**src/rtl/rv32i_types.sv**
```systemverilog
// Shared rv32i writeback types: entry kinds and the buffered entry layout.
// Used by wb_arbiter (optional WB_RR_ARB_EN) and wb_chan_fifo.
package rv32i_types;

  localparam int WB_XLEN = 32;

  typedef enum logic [2:0] {
    WB_RAW = 3'd0,
    WB_LB  = 3'd1,
    WB_LBU = 3'd2,
    WB_LH  = 3'd3,
    WB_LHU = 3'd4
  } wb_kind_t;

  typedef struct packed {
    logic [4:0]         rd;
    logic [WB_XLEN-1:0] data;
    wb_kind_t           kind;
    logic [1:0]         off;
  } wb_entry_t;

  function automatic logic wb_kind_known(logic [2:0] k);
    return k <= 3'(WB_LHU);
  endfunction

endpackage

```
**src/rtl/wb_chan_fifo.sv**
```systemverilog
// Per-channel writeback FIFO: synchronous push/pop, async reset,
// synchronous clear. Callers only push when !full and pop when !empty.
module wb_chan_fifo
  import rv32i_types::*;
#(
  parameter int DEPTH = 2,
  parameter int W     = 8
) (
  input  logic         clk,
  input  logic         rst,
  input  logic         clr,
  input  logic         push,
  input  logic         pop,
  input  logic [W-1:0] wdata,
  output logic [W-1:0] head,
  output logic         full,
  output logic         empty
);

  localparam int AW = $clog2(DEPTH);

  logic [W-1:0]  mem [DEPTH];
  logic [AW-1:0] wp;
  logic [AW-1:0] rp;
  logic [AW:0]   cnt;

  always_ff @(posedge clk) begin
    if (push && !clr) mem[wp] <= wdata;
  end

  always_ff @(posedge clk or posedge rst) begin
    if (rst) begin
      wp  <= '0;
      rp  <= '0;
      cnt <= '0;
    end else if (clr) begin
      wp  <= '0;
      rp  <= '0;
      cnt <= '0;
    end else begin
      if (push) wp <= wp + 1'b1;
      if (pop)  rp <= rp + 1'b1;
      cnt <= cnt + (AW+1)'(push) - (AW+1)'(pop);
    end
  end

  assign head  = mem[rp];
  assign full  = (cnt == (AW+1)'(DEPTH));
  assign empty = (cnt == '0);

endmodule

```
**src/rtl/wb_arbiter.sv**
```systemverilog
// Multi-channel writeback stage: per-channel FIFOs, one grant per cycle,
// load extract, registered RF port. WB_RR_ARB_EN selects round-robin.
module wb_arbiter
  import rv32i_types::*;
#(
  parameter int NUM_CH     = 3,
  parameter int FIFO_DEPTH = 2,
  parameter int XLEN       = 32
) (
  input  logic                   clk,
  input  logic                   rst,
  input  logic [NUM_CH-1:0]      in_valid,
  output logic [NUM_CH-1:0]      in_ready,
  input  logic [NUM_CH*5-1:0]    in_rd,
  input  logic [NUM_CH*XLEN-1:0] in_data,
  input  logic [NUM_CH*3-1:0]    in_kind,
  input  logic [NUM_CH*2-1:0]    in_off,
  input  logic                   flush,
  output logic                   rf_we,
  output logic [4:0]             rf_rd,
  output logic [XLEN-1:0]        rf_wdata,
  output logic                   misalign_err,
  output logic                   busy
);

  localparam int EW = 5 + XLEN + 3 + 2;
  localparam int CW = (NUM_CH > 1) ? $clog2(NUM_CH) : 1;

  logic [NUM_CH-1:0] full;
  logic [NUM_CH-1:0] empty;
  logic [NUM_CH-1:0] push;
  logic [NUM_CH-1:0] pop;
  logic [EW-1:0]     head [NUM_CH];
  logic              gnt;
  logic [CW-1:0]     gidx;
  logic [4:0]        s_rd;
  logic [XLEN-1:0]   s_data;
  logic [2:0]        s_kind;
  logic [1:0]        s_off;
  logic [XLEN-1:0]   wdata_n;
  logic              mis_n;
  logic [7:0]        b;
  logic [15:0]       h;

  assign in_ready = ~full;
  assign push     = in_valid & ~full;

  for (genvar c = 0; c < NUM_CH; c++) begin : g_ch
    wb_chan_fifo #(
      .DEPTH (FIFO_DEPTH),
      .W     (EW)
    ) u_fifo (
      .clk   (clk),
      .rst   (rst),
      .clr   (flush),
      .push  (push[c]),
      .pop   (pop[c]),
      .wdata ({in_rd[5*c +: 5], in_data[XLEN*c +: XLEN],
               in_kind[3*c +: 3], in_off[2*c +: 2]}),
      .head  (head[c]),
      .full  (full[c]),
      .empty (empty[c])
    );
    assign pop[c] = gnt && (gidx == CW'(c));
  end

`ifdef WB_RR_ARB_EN
  logic [CW-1:0] ptr;
  int            j;

  // ptr holds the first channel to search this cycle
  always_comb begin
    gnt  = 1'b0;
    gidx = '0;
    j    = 0;
    for (int i = 0; i < NUM_CH; i++) begin
      j = int'(ptr) + i;
      if (j >= NUM_CH) j = j - NUM_CH;
      if (!gnt && !empty[j] && !flush) begin
        gnt  = 1'b1;
        gidx = CW'(j);
      end
    end
  end

  always_ff @(posedge clk or posedge rst) begin
    if (rst) begin
      ptr <= '0;
    end else if (flush) begin
      ptr <= '0;
    end else if (gnt) begin
      ptr <= (gidx == CW'(NUM_CH-1)) ? '0 : gidx + 1'b1;
    end
  end
`else
  always_comb begin
    gnt  = 1'b0;
    gidx = '0;
    for (int i = NUM_CH-1; i >= 0; i--) begin
      if (!empty[i] && !flush) begin
        gnt  = 1'b1;
        gidx = CW'(i);
      end
    end
  end
`endif

  assign {s_rd, s_data, s_kind, s_off} = head[gidx];

  always_comb begin
    b       = s_data[8*s_off +: 8];
    h       = s_data[16*s_off[1] +: 16];
    wdata_n = s_data;
    mis_n   = 1'b0;
    unique case (1'b1)
      (s_kind == WB_LB):
        wdata_n = {{(XLEN-8){b[7]}}, b};
      (s_kind == WB_LBU):
        wdata_n = {{(XLEN-8){1'b0}}, b};
      (s_kind == WB_LH && !s_off[0]):
        wdata_n = {{(XLEN-16){h[15]}}, h};
      (s_kind == WB_LHU && !s_off[0]):
        wdata_n = {{(XLEN-16){1'b0}}, h};
      ((s_kind == WB_LH || s_kind == WB_LHU) && s_off[0]):
        mis_n = 1'b1;
      default: ;
    endcase
  end

  // x0 entries are consumed and registered but never write the RF
  always_ff @(posedge clk or posedge rst) begin
    if (rst) begin
      rf_we        <= 1'b0;
      rf_rd        <= '0;
      rf_wdata     <= '0;
      misalign_err <= 1'b0;
    end else if (gnt) begin
      rf_we        <= (s_rd != 5'd0);
      rf_rd        <= s_rd;
      rf_wdata     <= wdata_n;
      misalign_err <= mis_n;
    end else begin
      rf_we        <= 1'b0;
      misalign_err <= 1'b0;
    end
  end

  assign busy = (|(~empty)) | rf_we;

`ifndef SYNTHESIS
  always @(posedge clk) begin
    if (!rst && gnt)
      assert (wb_kind_known(s_kind))
        else $error("wb_arbiter: unknown writeback kind %0d", s_kind);
  end
`endif

endmodule

```
**config.mk**
```make
export PLATFORM = ihp-sg13g2
export DESIGN_NAME = wb_arbiter
export DESIGN_NICKNAME = d
export VERILOG_FILES = /design/src/rtl/rv32i_types.sv /design/src/rtl/wb_chan_fifo.sv /design/src/rtl/wb_arbiter.sv
export SDC_FILE = /design/constraint.sdc
export NUM_CORES = 1
export LEC_CHECK = 0
export ABC_AREA = 1
export BUFFER_PORTS_ARGS = -buffer_cell sg13g2_buf_2
export CAP_MARGIN = 20
export CORE_ASPECT_RATIO = 0.9
export CORE_MARGIN = 22
export CORE_UTILIZATION = 35
export CTS_CLUSTER_DIAMETER = 80
export DETAILED_ROUTE_END_ITERATION = 10
export HOLD_SLACK_MARGIN = 0.15
export SYNTH_ARGS = -nofsm -noshare
export SYNTH_HDL_FRONTEND = slang
export SYNTH_SLANG_ARGS = --single-unit
```
**constraint.sdc**
```tcl
create_clock -name clk -period 2.05 [get_ports clk]
set_clock_uncertainty 0.15 [all_clocks]
set_input_delay 0.1025 -clock clk [delete_from_list [all_inputs] [get_ports clk]]
set_output_delay 0.1025 -clock clk [all_outputs]
set_load 0.005 [all_outputs]
```
==> metrics.csv, run 1 <==
stage;metric;value;unit
outcome;status;finished, final reports clean;
cts;Clk Latency, worst-skew pair;0.27;ns
floorplanning;Die Footprint;0.104;mm²
grt;global-route total usage across every layer;0.0816;
final_layout;Synth-to-Final Area Change;41.0;%
timing;Slew headroom;0.886;
placement;GP Congestion;0.508;
grt;largest net degree at the start of global routing;9;
placement;Placed Cells;2285;
cts;CTS H-tree depth;3;
floorplanning;Initial Util;0.354;
timing;Fmax achieved;495;MHz
floorplanning;row count;69;
timing;final worst slack;0.0278;ns
cts;Num CTS Buffers;47;
cts;clk slew on worst S/H paths;0.02;ns
pwr;Max IR drop VDD;21900;µV
final_layout;post-route cell area;0.0382;mm²
synth;mean post-synth cell area;15.2;µm²
synth;Seq/Total Area, Yosys;0.547;
synth;Yosys cell types;29;
placement;Placed Area;0.0312;mm²
synth;compound-gate portion of the synthesized area;0.141;
timing;final-report hold violation count;0;
critical_path;Setup crit start kind;input port;
floorplanning;tap cells;0;
grt;first-pass GRT wire length;98.8;mm
synth;cell area after synthesis;0.0271;mm²
pwr;Pwr Density;544;mW/mm²
synth;combinational family with the most area after synthesis;simple AND/OR/NAND/NOR gates;
floorplanning;die width;337;µm
synth;Yosys reg bits;303;
critical_path;crit path buf inv count;6;
cts;clock buffer depth;3;
final_layout;Final nets;2765;
timing;period utilization;0.986;
grt;grt ovf;0;
final_layout;share of layout cells above drive strength 1;0.120;
cts;root buffer cell;buf_16;
critical_path;RR Startpoint;g_ch[1].u_fifo.cnt[1];
route;iteration count of the initial detailed-routing pass;5;
route;1st-iter DRT viols;563;
route;Vias;13800;
floorplanning;Core Footprint;0.0765;mm²
critical_path;Critical Path End Type;register;
timing;final-report max-slew violation count;0;
timing;final hold slack;0.143;ns
min_path;Hold WC Path Type;register to register;
timing;minimum clock period;2.02;ns
final_layout;Antenna diodes;0;
critical_path;Req. time, crit path;2.03;ns
synth;Post-Syn Instances;1780;
synth;Ys Warns;1;
critical_path;CP Cell Sequence;buf_2, inv_2, dlygate4sd3_1, nand2_2, nor2_2, buf_4, nand2_1, nand2_1, nand2_1, nand2_1, nand2_1, nand2_1, nand4_1, nand3_1, buf_4, buf_4, nor2_1, nor2_1;
final_layout;area of the multi-input gates;0.0103;mm²
route;DRT antenna net count;0;
critical_path;Setup crit start;flush;
cts;clock sink count;303;
floorplanning;DIE HEIGHT;308;µm
final_layout;FF+latch area;0.0148;mm²
floorplanning;I/O Pins;175;
route;drc violations;0;
grt;initial antenna violation count;0;
timing;Worst Max-Slew Pin Slew;0.287;ns
timing;final setup fails;0;
critical_path;max incr delay on CP;0.42;ns
route;detailed-route wire length;66.0;mm
timing;pins over their fanout limit;0;
critical_path;critical path's slowest cell;dlygate4sd3_1;
synth;post-synthesis simple-gate area fraction;0.213;
final_layout;fillcell total;4429;
placement;pre-CTS WS;-0.0218;ns
placement;Final HPWL DP;51.2;mm
critical_path;CP dominant cell by count;nand2_1;
synth;mux cell area share after synthesis;0.0254;
pwr;total leakage power;2660;nW
job;max-cap violation count;0;
final_layout;Non-Filler Instances;2634;
critical_path;Crit path arrival time;2.01;ns
synth;xor and xnor fraction of the mapped netlist area;0.000535;
grt;vias in the first global route;14400;
critical_path;critical path's top delay family;simple AND/OR/NAND/NOR gates;
critical_path;Worst Path Max Fanout;8;
min_path;HP Start;g_ch[0].u_fifo.mem[0][1];
cts;CTS tree;built;
route;vias per inst;5.24;
route;drt wl/cell;25.1;µm
placement;Port Buffer Count;174;
critical_path;CP Class;input port to register;
[final cells by class]
cell class / instances / share of cell area
inverter: 168 / 0.0242
sequential: 303 / 0.388
clock buffer: 49 / 0.0581
timing repair buffer: 671 / 0.211
multi-input combinational: 1190 / 0.270
clock inverter: 1 / 0.000142
tie: 252 / 0.0478
[logic make-up (layout without fill, tap and decap cells)]
kind of cell / after synthesis / in the layout
mux: 38 / 38
compound gates: 420 / 420
buf+inv: 286 / 889
flops: 303 / 303
xor+xnor: 1 / 1
other cells: 1 / 252
simple gates: 731 / 731
[synth_stat cells, drive strengths merged]
cell type,number,area [µm²]
a21oi,61,559
a22oi,3,32.5
and2,1,9.07
and3,3,38.1
buf,118,1030
dfrbpq,303,14800
inv,168,927
mux2,38,689
nand2,412,3040
nand2b,100,907
nand3,61,553
nand4,1,10.9
nor2,100,737
nor2b,44,399
nor3,7,70.8
nor4,1,10.9
o21ai,356,3230
or2,1,9.07
tiehi,1,7.26
xnor2,1,14.5
[stage by stage]
step           TNS (ns)  utilization  power (mW)
3_5_place_dp    -0.0218        0.408        14.5
5_1_grt          -0.243        0.500        21.7
2_1_floorplan         0            -        13.0
4_1_cts               0        0.497        20.8
6_report              0        0.500        20.8
3_3_place_gp          0        0.408        14.4
[placed cells by master, fill, tap and decap left out, drive strengths merged]
master	netlist	routed
dlygate4sd3	0	279
nor2	100	100
nor3	7	7
o21ai	356	356
nand2b	100	100
nand3	61	61
dlygate4sd2	0	1
dfrbpq	303	303
nor4	1	1
nand2	412	412
and2	1	1
xnor2	1	1
and3	3	3
a22oi	3	3
nand4	1	1
buf	118	440
tiehi	1	252
mux2	38	38
nor2b	44	44
or2	1	1
a21oi	61	61
inv	168	169
[path summary, 6_finish.rpt]
kind	end	slack, ns	cells after the start
max	rf_wdata[28]	0.03	18
min	g_ch[0].u_fifo.mem[0][1]	0.14	2
max reg2reg	rf_wdata[28]	0.06	17
min reg2reg	g_ch[0].u_fifo.mem[0][1]	0.14	2
max in group asynchronous	g_ch[1].u_fifo.wp	0.78	5
min in group asynchronous	rf_rd[1]	0.48	3
[where the power goes]
part | internal, mW | switching [mW] | total (mW)
Combinational | 2.51 | 2.26 | 4.77
Clock | 3.48 | 1.78 | 5.26
Sequential | 10.2 | 0.583 | 10.8
[worst min-delay path, cell delays in order (launching register included)]
cell and delay [ns]:
dfrbpq_1 0.17, nand2_1 0.04, o21ai_1 0.04
[metal layers]
| metal | track usage | up-vias | routed length, µm |
|---|---|---|---|
| Metal1 | - | 7403 | - |
| Metal2 | 0.206 | 6178 | 36200 |
| Metal3 | 0.128 | 223 | 28300 |
| Metal4 | 0.00124 | 3 | 1400 |
| Metal5 | 0 | - | 18 |
[what timing repair did]
item / CTS / global route
hold buffers: 279 / 1
pin swaps: 1 / 8
gates cloned: 0 / 0
setup buffers: 2 / 17
resized for setup: 0 / 24
setup endpoints to repair: 1 / 48
hold endpoints to repair: 271 / 1
[registers in the layout, indices dropped and copies added (netlist names)]
register and flops:
g_ch.u_fifo.wp 3, g_ch.u_fifo.rp 3, rf_we 1, g_ch.u_fifo.mem 252
rf_wdata 32, g_ch.u_fifo.cnt 6, rf_rd 5, misalign_err 1
No activity file was read; power rests on OpenSTA's default activity.
==> run 2: changes to the inputs <==
Settings changed: ABC_AREA 1 to default, CORE_UTILIZATION 35 to 55, PLACE_DENSITY from default to 0.78.
==> metrics.csv, run 2 <==
stage;metric;value;unit;change
synth;synth cell count leaders;mux2_1 (336), dfrbpq_1 (303), a21oi_1 (111);;
timing;period utilization;0.985;;-0.00114
timing;final-report max-slew violation count;0;;unchanged
timing;Fmax achieved;495;MHz;+0.12%
critical_path;Worst Path Max Fanout;8;;unchanged
cts;Clk Latency, worst-skew pair;0.30;ns;+0.03 ns
floorplanning;Core Footprint;0.0468;mm²;-39%
cts;clock buffer depth;3;;unchanged
min_path;hold depth;1;;-1
synth;mean post-synth cell area;21.7;µm²;+42%
route;DRT antenna net count;0;;unchanged
floorplanning;die width;274;µm;-19%
timing;final worst slack;0.0301;ns;+0.00234 ns
final_layout;most frequent cells in the layout;mux2_1 (336), dfrbpq_1 (301), tiehi (252);;
route;Vias;10900;;-21%
critical_path;CP Cell Sequence;or2_1, or3_1, buf_1, a221oi_1, or2_2, a221oi_1, nor3_2, buf_8, buf_2, buf_2, nand2_1, a22oi_1;;
pwr;Max IR drop VDD;8100;µV;-63%
final_layout;share of layout cells above drive strength 1;0.156;;+0.0359
pwr;total leakage power;1070;nW;-60%
final_layout;fillcell total;1847;;-58%
route;vias per inst;5.79;;+11%
timing;final setup fails;0;;unchanged
grt;first-pass GRT wire length;84.1;mm;-15%
placement;Placed Area;0.0300;mm²;-4.0%
synth;Yosys cell types;33;;+14%
floorplanning;Initial Util;0.558;;+0.204
synth;Main synth FF type;dfrbpq_1;;
timing;minimum clock period;2.02;ns;-0.00234 ns
min_path;Hold Path End;g_ch[0].u_fifo.cnt[1];;
min_path;HP Start;g_ch[0].u_fifo.cnt[0];;
critical_path;Req. time, crit path;2.06;ns;+0.03 ns
critical_path;max incr delay on CP;0.21;ns;-0.21 ns
timing;pins over their fanout limit;0;;unchanged
critical_path;Critical Path End Type;register;;
synth;ranking of synthesized cells by area;dfrbpq_1 (57%), mux2_1 (23%), a21oi_1 (3.9%), buf_1 (2.2%), nor2b_1 (2.1%);;
synth;post-synth top area cell;dfrbpq_1;;
grt;vias in the first global route;11500;;-20%
floorplanning;tap cells;0;;unchanged
final_layout;post-route cell area;0.0345;mm²;-9.9%
grt;initial antenna violation count;0;;unchanged
floorplanning;Die Footprint;0.0687;mm²;-34%
synth;Yosys reg bits;303;;unchanged
final_layout;top flop regs;g_ch.u_fifo.mem (252), rf_wdata (32), g_ch.u_fifo.cnt (6);;
critical_path;Worst R2R Path Depth;12;;-5
outcome;status;finished, final reports clean;;
cts;CTS H-tree depth;3;;unchanged
synth;Post-Syn Instances;1206;;-32%
cts;clock sink count;303;;unchanged
critical_path;critical path's slowest cell;or3_1;;
route;iteration count of the initial detailed-routing pass;5;;unchanged
placement;Port Buffer Count;174;;unchanged
route;drt wl/cell;30.0;µm;+20%
critical_path;Setup crit start kind;register;;
final_layout;Most flops, register;g_ch.u_fifo.mem;;
final_layout;Antenna diodes;0;;unchanged
final_layout;Final nets;2019;;-27%
critical_path;r2r endpoint;rf_wdata[30];;
critical_path;R2R Setup Slk;0.03;ns;-0.03 ns
timing;final-report hold violation count;0;;unchanged
cts;Num CTS Buffers;47;;unchanged
floorplanning;row count;54;;-22%
synth;cell area after synthesis;0.0261;mm²;-3.6%
critical_path;Crit path arrival time;2.03;ns;+0.02 ns
final_layout;max FFs per register;252;;unchanged
critical_path;RR Startpoint;g_ch[0].u_fifo.cnt[1];;
job;max-cap violation count;0;;unchanged
final_layout;Synth-to-Final Area Change;31.8;%;
synth;count leader, synth;mux2_1;;
synth;top-area cell type share of the netlist area;0.568;;+0.0202
min_path;Hold WC Path Type;register to register;;
synth;Ys Warns;1;;unchanged
timing;Slew headroom;0.854;;-0.0316
grt;grt ovf;0;;unchanged
grt;global-route total usage across every layer;0.106;;+0.0241
synth;Seq/Total Area, Yosys;0.568;;+0.0202
placement;GP Congestion;0.551;;+8.6%
cts;CTS tree;built;;
pwr;Pwr Density;560;mW/mm²;+2.8%
floorplanning;I/O Pins;175;;unchanged
timing;Worst Max-Slew Pin Slew;0.366;ns;+0.0792 ns
route;1st-iter DRT viols;593;;+5.3%
critical_path;CP Class;register to register;;
grt;largest net degree at the start of global routing;9;;unchanged
floorplanning;DIE HEIGHT;251;µm;-19%
route;detailed-route wire length;56.6;mm;-14%
cts;root buffer cell;buf_8;;
route;drc violations;0;;unchanged
placement;Final HPWL DP;43.2;mm;-16%
placement;pre-CTS WS;-0.0301;ns;-0.00830 ns
final_layout;commonest non-fill, non-tap cell in the layout;mux2_1;;
cts;clk slew on worst S/H paths;0.03;ns;about the same
## run 2: cell count changes in the layout (fill, tap and decap cells not counted), sizes merged, moves of 56 or more
cell | previous run | this run
dlygate4sd3 | 279 | 134
inv | 169 | 40
mux2 | 38 | 336
nand2 | 412 | 45
nand2b | 100 | 8
nand3 | 61 | 5
o21ai | 356 | 25
## run 2: worst max path at each step
stage | slack [ns] | end | cells after the start | startpoint
6_report | 0.03 | rf_wdata[30] | 12 | g_ch[0].u_fifo.cnt[1]
5_1_grt | -0.07 | rf_wdata[2] | 10 | g_ch[1].u_fifo.rp
4_1_cts | 0.02 | rf_wdata[19] | 11 | g_ch[0].u_fifo.cnt[0]
3_5_place_dp | -0.03 | rf_wdata[26] | 11 | g_ch[0].u_fifo.cnt[1]
3_3_place_gp | 0.03 | rf_wdata[28] | 11 | g_ch[0].u_fifo.cnt[0]
2_1_floorplan | 0.22 | rf_wdata[16] | 12 | g_ch[1].u_fifo.cnt[0]
## run 2: area by class of cell
type	instances	area, µm²	share of cell area
Sequential cell	303	14800	0.431
Multi-Input combinational cell	767	10300	0.299
Timing Repair Buffer	477	5230	0.152
Clock buffer	49	2030	0.0588
Tie cell	252	1830	0.0531
Inverter	39	214	0.00621
Clock inverter	1	5.44	0.000158
## run 2: per-layer routing
layer	up-vias	routed length, µm	global-route usage
Metal2	5007	30800	0.274
Metal5	-	5	0
Metal3	289	23800	0.160
Metal4	4	1890	0.00345
Metal1	5639	-	-
## run 2: metrics by stage
| step | cells | hold WS [ns] | total power [mW] | util | setup TNS [ns] |
|---|---|---|---|---|---|
| 6_report | 1888 | 0.160 | 19.3 | 0.736 | 0 |
| 5_1_grt | 1888 | 0.169 | 19.9 | 0.736 | -0.809 |
| 4_1_cts | 1874 | 0.164 | 19.2 | 0.731 | 0 |
| 3_5_place_dp | 1689 | 0.150 | 14.1 | 0.640 | -0.181 |
| 3_3_place_gp | 1689 | 0.148 | 14.0 | 0.640 | 0 |
| 2_1_floorplan | 1457 | 0.0558 | 12.8 | - | 0 |
## run 2: report_power, final
group	switching [mW]	internal (mW)
Sequential	0.689	10.2
Clock	1.70	3.15
Combinational	1.60	1.97
Total	3.99	15.3
## run 2: what timing repair did
action | in CTS | in global routing
pin swaps | 1 | 18
resized for setup | 3 | 29
endpoints found under the hold margin | 265 | 0
hold buffers | 134 | 0
setup endpoints to repair | 14 | 28
setup buffers | 1 | 14
gates cloned | 0 | 0
## run 2: worst max-delay path, delay by kind of cell, from the launching register on
kind            cells  cell delay (ns)
flops               1             0.20
simple gates        5             0.70
compound gates      3             0.40
buf+inv             4             0.44
## run 2: cell families (layout without fill, tap and decap cells)
logic type,after synthesis,after routing,share of synthesized area
muxes,337,337,0.235
xor gates and xnor gates,8,8,0.00444
buffers and inverters,135,566,0.0394
AOI/OAI and AO/OA,210,210,0.0825
other,1,252,0.000278
DFF,303,303,0.568
and+or+nand+nor,212,212,0.0711
==> run 3: changes to the inputs <==
Settings changed: ABC_AREA from default to 1.
==> metrics.csv, run 3 (synthesized netlist as in run 1, its figures left out) <==
stage;metric;value;unit;change
outcome;status;finished, final reports clean;;
critical_path;Critical Path End Type;register;;
final_layout;post-route cell area;0.0374;mm²;+8.5%
critical_path;Worst Path Max Fanout;8;;unchanged
floorplanning;die width;278;µm;+1.5%
critical_path;Req. time, crit path;2.09;ns;+0.03 ns
route;detailed-route wire length;67.5;mm;+19%
final_layout;top flop regs;g_ch.u_fifo.mem (252), rf_wdata (32), g_ch.u_fifo.cnt (6);;
timing;Fmax achieved;507;MHz;+2.5%
timing;Worst Max-Slew Pin Slew;0.298;ns;-0.0678 ns
route;iteration count of the initial detailed-routing pass;5;;unchanged
cts;CTS tree;built;;
grt;vias in the first global route;14600;;+27%
placement;Final HPWL DP;48.3;mm;+12%
critical_path;critical path's top delay family;buffers and inverters;;
floorplanning;Core Footprint;0.0486;mm²;+3.8%
timing;Slew headroom;0.881;;+0.0271
route;DRT antenna net count;0;;unchanged
cts;Clk Latency, worst-skew pair;0.32;ns;+0.02 ns
final_layout;Most flops, register;g_ch.u_fifo.mem;;
critical_path;Setup crit start kind;input port;;
grt;first-pass GRT wire length;102;mm;+21%
timing;pins over their fanout limit;0;;unchanged
critical_path;Crit path arrival time;2.01;ns;-0.02 ns
final_layout;most frequent cells in the layout;nand2_1 (397), o21ai_1 (356), dfrbpq_1 (302);;
critical_path;CP Cell Sequence;dlygate4sd3_1, buf_2, buf_1, nor2_1, nand2_1, buf_1, buf_1, nand2_1, o21ai_1, dlygate4sd3_1;;
route;vias per inst;5.62;;-2.9%
pwr;total leakage power;1010;nW;-5.5%
cts;clk slew on worst S/H paths;0.03;ns;about the same
cts;clock buffer depth;3;;unchanged
grt;largest net degree at the start of global routing;9;;unchanged
cts;clock sink count;303;;unchanged
critical_path;critical path's slowest cell;dlygate4sd3_1;;
pwr;Max IR drop VDD;15300;µV;+88%
floorplanning;Initial Util;0.558;;about the same
floorplanning;Die Footprint;0.0708;mm²;+3.1%
critical_path;R2R Setup Slk;0.11;ns;+0.08 ns
cts;Num CTS Buffers;48;;+2.1%
floorplanning;I/O Pins;175;;unchanged
timing;period utilization;0.962;;-0.0236
pwr;Pwr Density;548;mW/mm²;-2.2%
placement;Placed Area;0.0311;mm²;+3.7%
final_layout;fin util;0.769;;+0.0334
final_layout;Final nets;2728;;+35%
timing;minimum clock period;1.97;ns;-0.0484 ns
placement;GP Congestion;0.557;;+0.94%
grt;global-route total usage across every layer;0.122;;+0.0165
min_path;Hold WC Path Type;register to register;;
timing;final-report max-slew violation count;0;;unchanged
route;Vias;14600;;+34%
timing;RSZ-0062 raised after global routing;yes;;
final_layout;commonest non-fill, non-tap cell in the layout;nand2_1;;
final_layout;Antenna diodes;0;;unchanged
critical_path;max incr delay on CP;0.39;ns;+0.18 ns
route;drc violations;0;;unchanged
grt;grt ovf;0;;unchanged
floorplanning;row count;55;;+1.9%
floorplanning;DIE HEIGHT;255;µm;+1.5%
floorplanning;tap cells;0;;unchanged
critical_path;crit path buf inv count;6;;+2
grt;initial antenna violation count;0;;unchanged
final_layout;share of layout cells above drive strength 1;0.120;;-0.0365
final_layout;max FFs per register;252;;unchanged
cts;CTS H-tree depth;3;;unchanged
route;1st-iter DRT viols;1010;;+70%
route;drt wl/cell;26.0;µm;-13%
cts;root buffer cell;buf_8;;
critical_path;CP dominant cell by count;buf_1;;
timing;final setup fails;0;;unchanged
placement;Port Buffer Count;174;;unchanged
final_layout;Synth-to-Final Area Change;37.9;%;
job;max-cap violation count;0;;unchanged
critical_path;CP Class;input port to register;;
timing;final-report hold violation count;0;;unchanged
-- run 3: worst paths after layout --
check / from / end / cells after the start
worst max register to register: g_ch[0].u_fifo.cnt[0] / g_ch[0].u_fifo.mem[1][30] / 8
worst min-delay path: g_ch[2].u_fifo.mem[1][24] / g_ch[2].u_fifo.mem[1][24] / 2
min in group asynchronous: rst / rf_rd[3] / 3
max in group asynchronous: rst / g_ch[0].u_fifo.wp / 5
worst max-delay path: flush / g_ch[0].u_fifo.mem[1][30] / 10
worst min register to register: g_ch[2].u_fifo.mem[1][24] / g_ch[2].u_fifo.mem[1][24] / 2
-- run 3: per-stage QoR --
step	instances	hold WS [ns]	worst slack (ns)	total power, mW	TNS [ns]
floorplan	2031	0.0680	0.438	13.0	0
global placement	2286	0.125	0.117	14.3	0
global route	2598	0.155	-0.0218	21.2	-0.0218
CTS	2583	0.150	0.00611	20.2	0
finish	2598	0.147	0.0785	20.5	0
detailed placement	2287	0.127	0.0630	14.5	0
-- run 3: metal layers --
metal / wire, µm / global-route usage
Metal3: 27600 / 0.178
Metal4: 3870 / 0.00965
Metal2: 36000 / 0.316
Metal5: 56 / 0
-- run 3: worst register-to-register path: cells and delay by family (launching register included) --
kind	cells	stage delay [ns]
AOI/OAI and AO/OA	2	0.23
DFF	1	0.22
buffers and inverters	4	0.87
and+or+nand+nor	2	0.34
-- run 3: cell type report --
class	instances	area (µm²)
timing repair buffer	633	7360
inverter	168	927
clock buffer	51	2100
fill	1992	11200
sequential	303	14800
multi-input combinational	1190	10300
tie	252	1830
clock inverter	1	5.44
-- run 3: repair_timing --
| item | 4_1_cts | 5_1_grt |
|---|---|---|
| endpoints found under the setup margin | 0 | 57 |
| setup buffers | 0 | 15 |
| hold buffers | 244 | 0 |
| endpoints found under the hold margin | 276 | 0 |
| gates resized for setup | 0 | 29 |
-- run 3: power by group --
group          switching [mW]  internal (mW)
sequential              0.653           10.2
clock                    1.76           3.26
combinational            2.29           2.31
